--- src/rtl/lsq_sched.sv ---
// Unified in-order load/store queue feeding a single-outstanding data-memory port.
// Faulting heads raise a one-cycle exception pulse instead of a memory access; loads write back one cycle after rvalid.
module lsq_sched #(
    parameter int C_XLEN  = 32,
    parameter int C_DEPTH = 4
) (
    input  logic              clk_i,
    input  logic              clk_en_i,
    input  logic              resetb_i,
    input  logic              exs_lq_wr_i,
    input  logic              exs_sq_wr_i,
    input  logic [2:0]        exs_funct3_i,
    input  logic [4:0]        exs_regd_addr_i,
    input  logic [C_XLEN-1:0] exs_regs2_data_i,
    input  logic [C_XLEN-1:0] exs_addr_i,
    output logic              exs_full_o,
    output logic              dmem_req_o,
    output logic              dmem_we_o,
    output logic [3:0]        dmem_be_o,
    output logic [C_XLEN-1:0] dmem_addr_o,
    output logic [C_XLEN-1:0] dmem_wdata_o,
    input  logic              dmem_gnt_i,
    input  logic              dmem_rvalid_i,
    input  logic [C_XLEN-1:0] dmem_rdata_i,
    output logic              wb_wr_o,
    output logic [4:0]        wb_addr_o,
    output logic [C_XLEN-1:0] wb_data_o,
    output logic              hvec_lmaf_o,
    output logic              hvec_smaf_o,
    output logic [C_XLEN-1:0] hvec_addr_o
);
    localparam int C_PW = (C_DEPTH > 1) ? $clog2(C_DEPTH) : 1;
    localparam logic [C_PW-1:0] C_PTR_ONE  = 1;
    localparam logic [C_PW:0]   C_CNT_ONE  = 1;
    localparam logic [C_PW:0]   C_CNT_FULL = (C_PW+1)'(C_DEPTH);

    typedef enum logic [1:0] {S_IDLE, S_REQ, S_WAIT} state_t;

    logic              r_is_store [C_DEPTH];
    logic [2:0]        r_funct3   [C_DEPTH];
    logic [4:0]        r_regd     [C_DEPTH];
    logic [C_XLEN-1:0] r_addr     [C_DEPTH];
    logic [C_XLEN-1:0] r_wdata    [C_DEPTH];

    state_t            r_state, w_state_nxt;
    logic [C_PW-1:0]   r_wr_ptr, r_rd_ptr;
    logic [C_PW:0]     r_count;
    logic              r_lmaf, r_smaf, r_wb_wr;
    logic [4:0]        r_wb_addr;
    logic [C_XLEN-1:0] r_wb_data, r_hvec_addr;

    logic              w_push, w_pop, w_fault, w_lmaf, w_smaf, w_wb, w_in_req;
    logic              w_h_st;
    logic [2:0]        w_h_f3;
    logic [4:0]        w_h_regd;
    logic [C_XLEN-1:0] w_h_addr, w_h_wdata, w_shift, w_ld_data, w_wdata_rep;
    logic [3:0]        w_be;

    assign w_h_st    = r_is_store[r_rd_ptr];
    assign w_h_f3    = r_funct3[r_rd_ptr];
    assign w_h_regd  = r_regd[r_rd_ptr];
    assign w_h_addr  = r_addr[r_rd_ptr];
    assign w_h_wdata = r_wdata[r_rd_ptr];

    assign exs_full_o = (r_count == C_CNT_FULL);
    assign w_push     = (exs_lq_wr_i ^ exs_sq_wr_i) & ~exs_full_o;
    assign w_in_req   = (r_state == S_REQ);

    always_comb begin
        w_fault = 1'b0;
        case (w_h_f3)
            3'b000:         w_fault = 1'b0;
            3'b001:         w_fault = w_h_addr[0];
            3'b010:         w_fault = |w_h_addr[1:0];
            3'b100, 3'b101: w_fault = w_h_st | (w_h_f3[0] & w_h_addr[0]);
            default:        w_fault = 1'b1;
        endcase
    end

    always_comb begin
        w_be        = 4'hF;
        w_wdata_rep = w_h_wdata;
        case (w_h_f3[1:0])
            2'b00: begin
                w_be        = 4'b0001 << w_h_addr[1:0];
                w_wdata_rep = {(C_XLEN/8){w_h_wdata[7:0]}};
            end
            2'b01: begin
                w_be        = 4'b0011 << w_h_addr[1:0];
                w_wdata_rep = {(C_XLEN/16){w_h_wdata[15:0]}};
            end
            default: ;
        endcase
    end

    // Read data arrives word-aligned; shift the addressed lane down before extending.
    assign w_shift = dmem_rdata_i >> {w_h_addr[1:0], 3'b000};
    always_comb begin
        w_ld_data = w_shift;
        case (w_h_f3)
            3'b000:  w_ld_data = {{(C_XLEN-8){w_shift[7]}}, w_shift[7:0]};
            3'b001:  w_ld_data = {{(C_XLEN-16){w_shift[15]}}, w_shift[15:0]};
            3'b100:  w_ld_data = {{(C_XLEN-8){1'b0}}, w_shift[7:0]};
            3'b101:  w_ld_data = {{(C_XLEN-16){1'b0}}, w_shift[15:0]};
            default: w_ld_data = w_shift;
        endcase
    end

    assign dmem_req_o   = w_in_req;
    assign dmem_we_o    = w_in_req & w_h_st;
    assign dmem_be_o    = w_in_req ? w_be : 4'b0000;
    assign dmem_addr_o  = w_in_req ? {w_h_addr[C_XLEN-1:2], 2'b00} : '0;
    assign dmem_wdata_o = w_in_req ? w_wdata_rep : '0;

    always_comb begin
        w_state_nxt = r_state;
        w_pop       = 1'b0;
        w_lmaf      = 1'b0;
        w_smaf      = 1'b0;
        w_wb        = 1'b0;
        case (r_state)
            S_IDLE: begin
                if (r_count != '0) begin
                    if (w_fault) begin
                        w_pop  = 1'b1;
                        w_lmaf = ~w_h_st;
                        w_smaf = w_h_st;
                    end else begin
                        w_state_nxt = S_REQ;
                    end
                end
            end
            S_REQ: begin
                if (dmem_gnt_i) begin
                    if (w_h_st) begin
                        w_pop       = 1'b1;
                        w_state_nxt = S_IDLE;
                    end else begin
                        w_state_nxt = S_WAIT;
                    end
                end
            end
            S_WAIT: begin
                if (dmem_rvalid_i) begin
                    w_pop       = 1'b1;
                    w_wb        = 1'b1;
                    w_state_nxt = S_IDLE;
                end
            end
            default: w_state_nxt = S_IDLE;
        endcase
    end

    always_ff @(posedge clk_i) begin
        if (clk_en_i && w_push) begin
            r_is_store[r_wr_ptr] <= exs_sq_wr_i;
            r_funct3[r_wr_ptr]   <= exs_funct3_i;
            r_regd[r_wr_ptr]     <= exs_regd_addr_i;
            r_addr[r_wr_ptr]     <= exs_addr_i;
            r_wdata[r_wr_ptr]    <= exs_regs2_data_i;
        end
    end

    always_ff @(posedge clk_i or negedge resetb_i) begin
        if (!resetb_i) begin
            r_state     <= S_IDLE;
            r_wr_ptr    <= '0;
            r_rd_ptr    <= '0;
            r_count     <= '0;
            r_lmaf      <= 1'b0;
            r_smaf      <= 1'b0;
            r_hvec_addr <= '0;
            r_wb_wr     <= 1'b0;
            r_wb_addr   <= '0;
            r_wb_data   <= '0;
        end else if (clk_en_i) begin
            r_state <= w_state_nxt;
            if (w_push) r_wr_ptr <= r_wr_ptr + C_PTR_ONE;
            if (w_pop)  r_rd_ptr <= r_rd_ptr + C_PTR_ONE;
            case ({w_push, w_pop})
                2'b10:   r_count <= r_count + C_CNT_ONE;
                2'b01:   r_count <= r_count - C_CNT_ONE;
                default: ;
            endcase
            r_lmaf      <= w_lmaf;
            r_smaf      <= w_smaf;
            r_hvec_addr <= (w_lmaf | w_smaf) ? w_h_addr : '0;
            r_wb_wr     <= w_wb;
            r_wb_addr   <= w_wb ? w_h_regd : 5'd0;
            r_wb_data   <= w_wb ? w_ld_data : '0;
        end
    end

    assign wb_wr_o     = r_wb_wr;
    assign wb_addr_o   = r_wb_addr;
    assign wb_data_o   = r_wb_data;
    assign hvec_lmaf_o = r_lmaf;
    assign hvec_smaf_o = r_smaf;
    assign hvec_addr_o = r_hvec_addr;
endmodule
--- config.mk ---
export PLATFORM = ihp-sg13g2
export DESIGN_NAME = lsq_sched
export DESIGN_NICKNAME = d
export VERILOG_FILES = /design/src/rtl/lsq_sched.sv
export SDC_FILE = /design/constraint.sdc
export NUM_CORES = 1
export LEC_CHECK = 0
export ABC_AREA = 1
export BUFFER_PORTS_ARGS = -buffer_cell sg13g2_buf_2
export CAP_MARGIN = 20
export CORE_UTILIZATION = 40
export DETAILED_ROUTE_END_ITERATION = 12
export PLACE_DENSITY = 0.66
export SKIP_LAST_GASP = 1
export SLEW_MARGIN = 5
export SYNTH_ARGS = -nofsm -noshare
export SYNTH_HDL_FRONTEND = slang
export SYNTH_SLANG_ARGS = --single-unit
--- constraint.sdc ---
create_clock -name clk_i -period 1.99 [get_ports clk_i]
set_input_delay 0.0995 -clock clk_i [delete_from_list [all_inputs] [get_ports clk_i]]
set_output_delay 0.0995 -clock clk_i [all_outputs]
set_load 0.01 [all_outputs]
==> flow_summary.json, run 1 <==
{
  "status": "complete, no violations",
  "first_global_vias": 16350,
  "finalPower_mw": 31.89,
  "slowest_stage": "dfrbpq_2",
  "cts.clk_slew.worst_paths_ns": 0.03,
  "grt_first_pass_wirelength_um": 112700,
  "standard_cell_rows": 75,
  "post_cts_hold_buffer_count": 0,
  "max-slew-margin-rel_pct": 89.39,
  "routed_via_density": 5.599,
  "critical_path_required_ns": 1.89,
  "tightestPinTransition_ns": 0.2661,
  "number_of_antenna_violations_at_the_first_check_in_global_routing": 0,
  "place_hpwl_um": 59170,
  "hold_slack_ns": 0.05136,
  "rsz0062_at_grt": "true",
  "drv.max_cap_violation_count": 0,
  "syn-instance-count": 2169,
  "htree_levels": 3,
  "worst_ep_arrival_time_ns": 1.72,
  "p_sw_share_pct": 30.43,
  "postSynthAreaPerCell_um2": 15.34,
  "max_clock_freq_ghz": 0.5503,
  "root_buffer": "buf_16",
  "seq_power_share_pct": 48.1,
  "diodes": 0,
  "core-area_um2": 81650,
  "netlist-cell-type-count": 32,
  "die_w_um": 323.4,
  "power.switching_mw": 9.706,
  "timing.critical_path.max_delay_family": "buffers and inverters",
  "grt_max_degree": 9,
  "taps": 0,
  "grt_use_total_pct": 9.075,
  "critical_path_class": "reg -> out",
  "syn_to_final_growth_pct": 23.15,
  "power_density_nw_per_um2": 778.3,
  "globalRouteOverflowTotal": 0,
  "cts.sink_count": 373,
  "timing.final.setup_violations": 0,
  "cell_chain_of_the_critical_path": "buf_1 -> nand2_2 -> nand2_1 -> nor2b_2 -> nor2_2 -> buf_1 -> inv_2 -> buf_1 -> buf_1 -> o21ai_1 -> a21oi_1 -> buf_2",
  "min_path_type": "in -> reg",
  "initial_utilization_pct": 40.76,
  "timing.final.hold_violations": 0,
  "drtAntennaViolNets": 0,
  "die_h_um": 323.4,
  "clock_tree_from_tritoncts": "built",
  "cts-buffers-inserted": 56,
  "min_period_ns": 1.817,
  "vdd.ir_drop.worst_mv": 40.43,
  "max_slew_vio_count": 0,
  "first_pass_iters": 5,
  "wl_per_cell_um": 25.87,
  "cts_buffer_depth": 3,
  "most_common_cell_after_layout_fill_and_taps_aside": "nand2_1",
  "fanout_violations": 0,
  "die_outline_area_um2": 104600,
  "detailedRoute.firstIterationViolations": 821,
  "combinationalPowerShare_pct": 31.7,
  "total_leakage_power_nw": 2760,
  "critical_path.startpoint_type": "flop",
  "power.clock.fraction_pct": 20.2,
  "critical_path.max_fanout": 8,
  "num-nets-final": 3000,
  "io_buffers": 251,
  "internal_power_mw": 22.19,
  "mappedNetlistArea_um2": 33280,
  "worst-path-buf-inv": 6,
  "final_layout_size_suffix_gt1_share_pct": 14.26,
  "finish.instance_area_um2": 40980,
  "worst_clock_skew_ns": 0.005839,
  "timing.critical_path.mode_cell": "buf_1",
  "total_via_count_in_the_routed_design": 16180,
  "place_area_um2": 38120,
  "most-common-layout-cells": "467 x nand2_1, 455 x o21ai_1, 372 x dfrbpq_1",
  "cp-end-kind": "output pin",
  "worst_skew_pair.late_latency_ns": 0.28,
  "drt_drc_violations_left": 0,
  "routed_wirelength_um": 74740,
  "largest_stage_delay_on_the_critical_path_ns": 0.22,
  "pin_count": 254,
  "yosys_warnings": 1,
  "period_share_pct": 91.32,
  "synth.yosys.seq_area_share_pct": 54.91,
  "synth-seq-cells": 373,
  "gpl.final_weighted_congestion": 0.4934,
  "setup-tns-final_ns": 0
}
through the flow:
stage	cells	utilization (%)	setup slack, ns
2_1_floorplan	2461	-	0.5130
3_5_place_dp	2820	46.68	-0.02471
4_1_cts	2878	49.95	0.005624
6_report	2889	50.19	0.1728
5_1_grt	2889	50.19	-0.01221
3_3_place_gp	2820	46.68	0.07613
layout make-up:
type,instances,area [um^2]
multi-input cells,1400,12140
flip-flops and latches,373,18270
repair buffers,536,4554
tie cells,294,2134
fillers,4800,40670
inverters,228,1263
clock buffers,58,2609
per-layer routing:
metal	track usage [%]	share of wire [%]	vias up	wire length (um)
Metal1	-	-	8501	-
Metal2	20.97	50	7377	37460
Metal3	15.67	48	297	35560
Metal4	0.08127	2.3	0	1713
Metal5	0	0	-	0
logic make-up after synthesis:
| logic type | count (synthesis) | share of synthesized area, % |
|---|---|---|
| AO/OA/AOI/OAI | 722 | 20.49 |
| XOR/XNOR | 7 | 0.3053 |
| buffers and inverters | 394 | 8.648 |
| flip-flops | 373 | 54.91 |
| multiplexers | 1 | 0.05453 |
| other | 2 | 0.04362 |
| AND/OR/NAND/NOR | 670 | 15.55 |
cell usage after synthesis:
cell type / count / area, um^2
and2_1: 1 / 9.072
o21ai_1: 455 / 4128
inv_2: 2 / 14.52
inv_4: 2 / 21.77
xor2_1: 2 / 29.03
tiehi: 1 / 7.258
nand2b_1: 26 / 235.9
tielo: 1 / 7.258
nand2_1: 473 / 3433
buf_4: 2 / 29.03
nor2b_2: 4 / 50.80
inv_1: 224 / 1219
buf_2: 78 / 707.6
nor2_2: 10 / 108.9
nor2b_1: 7 / 63.50
nand3b_1: 1 / 12.70
nand2b_2: 1 / 14.52
xnor2_1: 5 / 72.58
dfrbpq_1: 373 / 18270
nor3_1: 38 / 344.7
nor3_2: 1 / 16.33
nor2_1: 66 / 479.0
buf_8: 9 / 212.3
mux2_1: 1 / 18.14
a21oi_2: 1 / 14.52
buf_16: 3 / 136.1
a21oi_1: 186 / 1687
buf_1: 74 / 537.1
a22oi_1: 15 / 162.7
nand3_1: 29 / 263.1
a21o_1: 65 / 825.6
nand2_2: 13 / 141.5
sequential cells by signal, summed over array words and instances (netlist names), 3 cells and up:
name and cells:
hvec_addr_o 32, wb_data_o 32, r_wdata 128, r_funct3 12
r_addr 128, r_regd 20, r_count 3, r_is_store 4
wb_addr_o 5
worst register-to-register path, stage delays in order (launching register included):
cell      delay, ns
dfrbpq_2       0.22
buf_1          0.09
nand2_2        0.04
nand2_1        0.04
nor2b_2        0.03
nor2_2         0.08
buf_1          0.19
buf_1          0.18
buf_1          0.16
buf_1          0.16
a21oi_1        0.10
o21ai_1        0.08
nand2_1        0.08
a21oi_1        0.10
a21o_1         0.09
repair_timing:
| item | in CTS | in global routing |
|---|---|---|
| resized for setup | 21 | 36 |
| endpoints found under the setup margin | 51 | 43 |
| pin swaps | 0 | 4 |
| setup buffers | 0 | 11 |
path summary, 6_finish.rpt:
check | start | end | slack [ns] | cells past startpoint
max | r_rd_ptr[0] | dmem_be_o[2] | 0.17 | 12
min | dmem_rdata_i[6] | wb_data_o[6] | 0.05 | 3
max reg2reg | r_rd_ptr[0] | wb_data_o[13] | 0.23 | 14
min reg2reg | r_addr[2][10] | r_addr[2][10] | 0.29 | 2
max in group asynchronous | resetb_i | wb_data_o[1] | 1.34 | 3
min in group asynchronous | resetb_i | wb_data_o[14] | 0.12 | 1
power by group through the flow:
stage / Clock (mW) / Sequential [mW] / Combinational [mW]
after floorplan: 0 / 15.1 / 6.89
after global placement: 0 / 15.4 / 9.46
after detailed placement: 0 / 15.4 / 9.73
after CTS: 6.50 / 15.4 / 9.86
after global routing: 6.77 / 15.6 / 11.3
final: 6.45 / 15.3 / 10.1
(Power assumes the default switching activity.)
==> inputs of run 2 (changes only) <==
--- a/config.mk
+++ b/config.mk
@@ -10,6 +10,7 @@
 export CAP_MARGIN = 20
 export CORE_UTILIZATION = 40
 export DETAILED_ROUTE_END_ITERATION = 12
+export GPL_ROUTABILITY_DRIVEN = 0
 export PLACE_DENSITY = 0.66
 export SKIP_LAST_GASP = 1
 export SLEW_MARGIN = 5
==> constraint.sdc (replaced) <==
create_clock -name clk_i -period 1.8 [get_ports clk_i]
set_input_delay 0.09 -clock clk_i [delete_from_list [all_inputs] [get_ports clk_i]]
set_output_delay 0.09 -clock clk_i [all_outputs]
set_load 0.01 [all_outputs]
==> run 2 against run 1 <==
Power is 12% higher. Cell count up 0.38%. Global-route usage about the same. Sequential share of layout area decreased by 0.53 points. First-iteration DRC count increased by 1.9%. Clock skew up 0.00052 ns. Utilization is 0.61 points higher. Register-to-register slack worse by 0.11 ns. Flip-flop and latch count unchanged. Via count increased by 0.57%. Highest routed layer unchanged.
==> flow_summary.json, run 2 (synthesis gave the netlist of run 1 again) <==
{
  "largestRegisters": "r_addr: 128 flops, r_wdata: 128 flops",
  "drtAntennaViolNets": 0,
  "most-common-layout-cells": "461 x nand2_1, 455 x o21ai_1, 371 x dfrbpq_1",
  "pin_count": 254,
  "grt_metal4_use_pct": 0.1341,
  "number_of_non_filler_instances_in_the_completed_layout": 2900,
  "drt_drc_violations_left": 0,
  "status": "complete, no violations",
  "num-nets-final": 3011,
  "standard_cell_rows": 75,
  "globalRouteOverflowTotal": 0,
  "place_area_um2": 38280,
  "dp_worst_setup_slack_ns": -0.03193,
  "taps": 0,
  "max_clock_freq_ghz": 0.5937,
  "most_common_cell_after_layout_fill_and_taps_aside": "nand2_1",
  "total_via_count_in_the_routed_design": 16270,
  "io_buffers": 251,
  "timing.final.setup_violations": 0,
  "total_leakage_power_nw": 2739,
  "routed_via_density": 5.609,
  "htree_levels": 3,
  "diodes": 0,
  "core-area_um2": 81650,
  "place_hpwl_um": 60020,
  "grt_first_pass_wirelength_um": 112800,
  "die_h_um": 323.4,
  "critical_path.max_fanout": 8,
  "critical_path_required_ns": 1.96,
  "power_density_nw_per_um2": 861.0,
  "worst_skew_pair.late_latency_ns": 0.28,
  "setup_ws_ns": 0.1156,
  "min_period_ns": 1.684,
  "min_path_type": "in -> reg",
  "fanout_violations": 0,
  "first_global_vias": 16490,
  "vdd.ir_drop.worst_mv": 21.80,
  "grt-busiest-layer": "Metal2",
  "root_buffer": "buf_16",
  "die_w_um": 323.4,
  "number_of_antenna_violations_at_the_first_check_in_global_routing": 0,
  "cts_buffer_depth": 3,
  "first_pass_iters": 4,
  "grt_use_total_pct": 9.107,
  "cts.sink_count": 373,
  "cts-buffers-inserted": 56,
  "cp-end-kind": "flop",
  "clock_tree_from_tritoncts": "built",
  "drv.max_cap_violation_count": 0,
  "worst_clock_skew_ns": 0.006358,
  "critical_path.startpoint_type": "flop",
  "fill_count": 4780,
  "max-slew-margin-rel_pct": 86.68,
  "detailedRoute.firstIterationViolations": 837,
  "timing.final.hold_violations": 0,
  "finalPower_mw": 35.71,
  "syn_to_final_growth_pct": 24.64,
  "rsz0062_at_grt": "true",
  "routed_wirelength_um": 74660,
  "critical_path_class": "reg -> reg",
  "worst_ep_arrival_time_ns": 1.85,
  "tightestPinTransition_ns": 0.3340,
  "metal2_usage_pct": 21.09,
  "global_route.usage.metal3_pct": 15.65,
  "initial_utilization_pct": 40.76,
  "max_slew_vio_count": 0,
  "finish.instance_area_um2": 41480,
  "final_layout_size_suffix_gt1_share_pct": 16.45,
  "cts.clk_slew.worst_paths_ns": 0.03,
  "period_share_pct": 93.58,
  "placedCellCount": 2826,
  "grt_max_degree": 9,
  "die_outline_area_um2": 104600,
  "wl_per_cell_um": 25.74
}
==> run 2: cell types whose count changed in the layout (fill, tap and decap cells not counted), moves of 4 or more <==
cell,change
nand2_2,+6
buf_4,+34
buf_8,+4
nand2_1,-6
buf_1,-48
buf_2,+17
dlygate4sd3_1,+4
==> run 2: per-stage QoR <==
step,TNS (ns),util [%],hold slack (ns)
after floorplan,0,-,0.1870
after global placement,0,46.87,0.2757
after detailed placement,-0.09678,46.88,0.2801
after CTS,-0.03593,50.35,0.0002715
after global routing,-0.1281,50.80,0.006619
final,0,50.80,0.04937
==> run 2: final cells by class <==
type                    count  area, um^2  share of cell area (%)
inverters                 228        1266                   3.053
clock buffers              58        2609                   6.291
flip-flops and latches    373       18280                   44.07
tie cells                 294        2134                   5.145
repair buffers            547        5013                   12.09
multi-input cells        1400       12180                   29.36
==> run 2: worst max-delay path, cell delays in order (launching register included) <==
cell and delay [ns]:
dfrbpq_2 0.23, buf_1 0.11, nand2_2 0.04, nand2_1 0.04, nor2_2 0.03, nor2_2 0.15
buf_4 0.17, buf_2 0.11, buf_1 0.14, buf_2 0.14, a21oi_1 0.08, o21ai_1 0.07
nand2_1 0.07, a21oi_1 0.09, a21o_1 0.09
==> run 2: timing repair <==
item                       in CTS  in global routing
hold buffers                    4                  0
cloned                          0                  0
pin swaps                       2                  9
setup buffers                   1                 11
hold endpoints to repair        8                  0
setup endpoints to repair      70                 95
gates resized for setup        58                 66
==> run 2: metal layers <==
layer / up-vias / routed length, um
Metal5: - / 0
Metal3: 317 / 35530
Metal1: 8527 / -
Metal4: 0 / 1772
Metal2: 7423 / 37360
==> run 2: worst paths after layout <==
check,slack [ns],cells past startpoint,end,start
max,0.12,14,wb_data_o[12],r_rd_ptr[0]
min,0.05,3,wb_data_o[6],dmem_rdata_i[6]
max reg2reg,0.12,14,wb_data_o[12],r_rd_ptr[0]
min reg2reg,0.29,2,r_funct3[2][1],r_funct3[2][1]
max in group asynchronous,1.17,3,wb_addr_o[0],resetb_i
min in group asynchronous,0.09,1,wb_data_o[11],resetb_i
==> run 2: power breakdown <==
group	switching, mW	internal [mW]
clock network	2.45	4.64
logic	7.15	4.48
registers	1.14	15.9
==> inputs of run 3 (changes only) <==
--- a/config.mk
+++ b/config.mk
@@ -12,6 +12,8 @@
 export DETAILED_ROUTE_END_ITERATION = 12
 export GPL_ROUTABILITY_DRIVEN = 0
 export PLACE_DENSITY = 0.66
+export RECOVER_POWER = 50
+export REMOVE_ABC_BUFFERS = 1
 export SKIP_LAST_GASP = 1
 export SLEW_MARGIN = 5
 export SYNTH_ARGS = -nofsm -noshare
==> run 3 against run 2 <==
Cell count unchanged. Power shrank 0.54%. Utilization down 0.38 points. Via count decreased by 1.0%. Clock-buffer cell count did not move. First-iteration DRC count down 18%. Sequential share of layout area up 0.33 points. Maximum frequency rose by 1.4%. Critical path depth decreased by 3. Critical endpoint is now dmem_wdata_o[16]. Highest routed layer is now Metal5.
==> flow_summary.json, run 3 (synthesis gave the netlist of run 1 again) <==
{
  "routed_wirelength_um": 72760,
  "cell_chain_of_the_critical_path": "buf_4 -> nand2_1 -> nor2_1 -> nor2_2 -> inv_4 -> buf_8 -> buf_4 -> buf_1 -> nand2_1 -> a21oi_1 -> buf_2",
  "min_period_ns": 1.661,
  "place_hpwl_um": 58520,
  "cts_buffer_depth": 3,
  "min_path_type": "in -> reg",
  "fanout_violations": 0,
  "clock_tree_from_tritoncts": "built",
  "root_buffer": "buf_16",
  "die_h_um": 323.4,
  "most-common-layout-cells": "466 x nand2_1, 455 x o21ai_1, 372 x dfrbpq_1",
  "power_density_nw_per_um2": 862.8,
  "worst_skew_pair.late_latency_ns": 0.28,
  "syn_to_final_growth_pct": 23.71,
  "drt_drc_violations_left": 0,
  "cts.sink_count": 373,
  "largest_stage_delay_on_the_critical_path_ns": 0.23,
  "io_buffers": 251,
  "grt_first_pass_wirelength_um": 110700,
  "cts-buffers-inserted": 56,
  "status": "complete, no violations",
  "cp-end-kind": "output pin",
  "initial_utilization_pct": 40.76,
  "vdd.ir_drop.worst_mv": 15.61,
  "largestRegisters": "r_addr: 128 flops, r_wdata: 128 flops",
  "detailedRoute.firstIterationViolations": 688,
  "drv.max_cap_violation_count": 0,
  "hold_slack_ns": 0.04062,
  "taps": 0,
  "first_global_vias": 16440,
  "routed-wl-metal3_um": 33570,
  "rsz0062_at_grt": "true",
  "standard_cell_rows": 75,
  "diodes": 0,
  "globalRouteOverflowTotal": 0,
  "total_leakage_power_nw": 2739,
  "timing.final.setup_violations": 0,
  "utilization_pct": 50.42,
  "number_of_non_filler_instances_in_the_completed_layout": 2900,
  "cts.clk_slew.worst_paths_ns": 0.03,
  "wl_per_cell_um": 25.09,
  "period_share_pct": 92.25,
  "critical_path_required_ns": 1.71,
  "grt_use_total_pct": 8.863,
  "max_slew_vio_count": 0,
  "die_outline_area_um2": 104600,
  "pin_count": 254,
  "slowest_stage": "dfrbpq_1",
  "number_of_antenna_violations_at_the_first_check_in_global_routing": 0,
  "num-nets-final": 3011,
  "critical_path.startpoint_type": "flop",
  "htree_levels": 3,
  "setup-tns-final_ns": 0,
  "total_via_count_in_the_routed_design": 16110,
  "metal4RoutedLength_um": 1300,
  "detail_route.wirelength.metal2_um": 37880,
  "die_w_um": 323.4,
  "final_layout_size_suffix_gt1_share_pct": 12.66,
  "timing.final.hold_violations": 0,
  "placedCellCount": 2834,
  "worst_ep_arrival_time_ns": 1.57,
  "grt_max_degree": 9,
  "most_common_cell_after_layout_fill_and_taps_aside": "nand2_1",
  "critical_path.max_fanout": 8,
  "drtAntennaViolNets": 0,
  "critical_path_class": "reg -> out",
  "first_pass_iters": 4,
  "max-slew-margin-rel_pct": 86.71,
  "core-area_um2": 81650,
  "max_clock_freq_ghz": 0.6022,
  "routed_via_density": 5.553,
  "worst_clock_skew_ns": 0.006959,
  "tightestPinTransition_ns": 0.3332
}
[run 3: cell count changes in the layout (fill, tap and decap cells not counted), moves of 2 or more]
cell and change:
buf_4 -22, inv_1 -2, buf_1 +107, dlygate4sd3_1 -3, nand2_1 +5, buf_2 -84
inv_2 +3, nand2_2 -5
[run 3: report_power, final]
part | switching, mW | internal (mW)
Combinational | 7.07 | 4.40
Sequential | 1.11 | 15.9
Clock | 2.43 | 4.64
Total | 10.6 | 24.9
[run 3: worst max-delay path, delay by kind of cell, from the launching register on]
family / cells / cell delay (ns)
flops: 1 / 0.23
buf+inv: 6 / 0.65
compound gates: 1 / 0.10
simple gates: 4 / 0.32
[run 3: area by class of cell]
type                            count  area, um^2
Tie cell                          294        2134
Timing Repair Buffer              547        4728
Fill cell                        4828       40480
Inverter                          228        1266
Clock buffer                       58        2609
Sequential cell                   373       18270
Multi-Input combinational cell   1400       12150
[run 3: path summary, 6_finish.rpt]
path,start,to,slack (ns),depth (start not counted)
hold reg to reg,r_addr[2][12],r_addr[2][12],0.28,2
min in group asynchronous,resetb_i,wb_addr_o[2],0.19,1
setup reg to reg,r_rd_ptr[0],wb_data_o[28],0.15,15
hold / removal,dmem_rdata_i[3],wb_data_o[3],0.04,3
setup / recovery,r_rd_ptr[1],dmem_wdata_o[16],0.14,11
max in group asynchronous,resetb_i,hvec_addr_o[9],0.95,3
[run 3: layer usage]
layer / up-vias / part of all wire [%] / track usage, %
Metal1: 8523 / - / -
Metal4: 3 / 1.8 / 0.02032
Metal5: - / 0.0082 / 0
Metal2: 7337 / 52 / 21.06
Metal3: 242 / 46 / 14.88
[run 3: per-stage QoR]
| stage | power, mW | cell area, um^2 | setup WS (ns) |
|---|---|---|---|
| after global placement | 27.83 | 38400 | 0.08278 |
| after CTS | 35.40 | 41090 | -0.01112 |
| after floorplan | 23.34 | 33770 | -2.551 |
| final | 35.52 | 41170 | 0.1395 |
| after detailed placement | 28.17 | 38400 | 0.03444 |
| after global routing | 37.53 | 41170 | -0.01974 |
[run 3: timing repair]
action | in CTS | in global routing
gates resized for setup | 33 | 56
setup buffers | 0 | 8
pin swaps | 0 | 8
endpoints found under the setup margin | 46 | 146
hold buffers | 1 | 0
endpoints found under the hold margin | 1 | 0
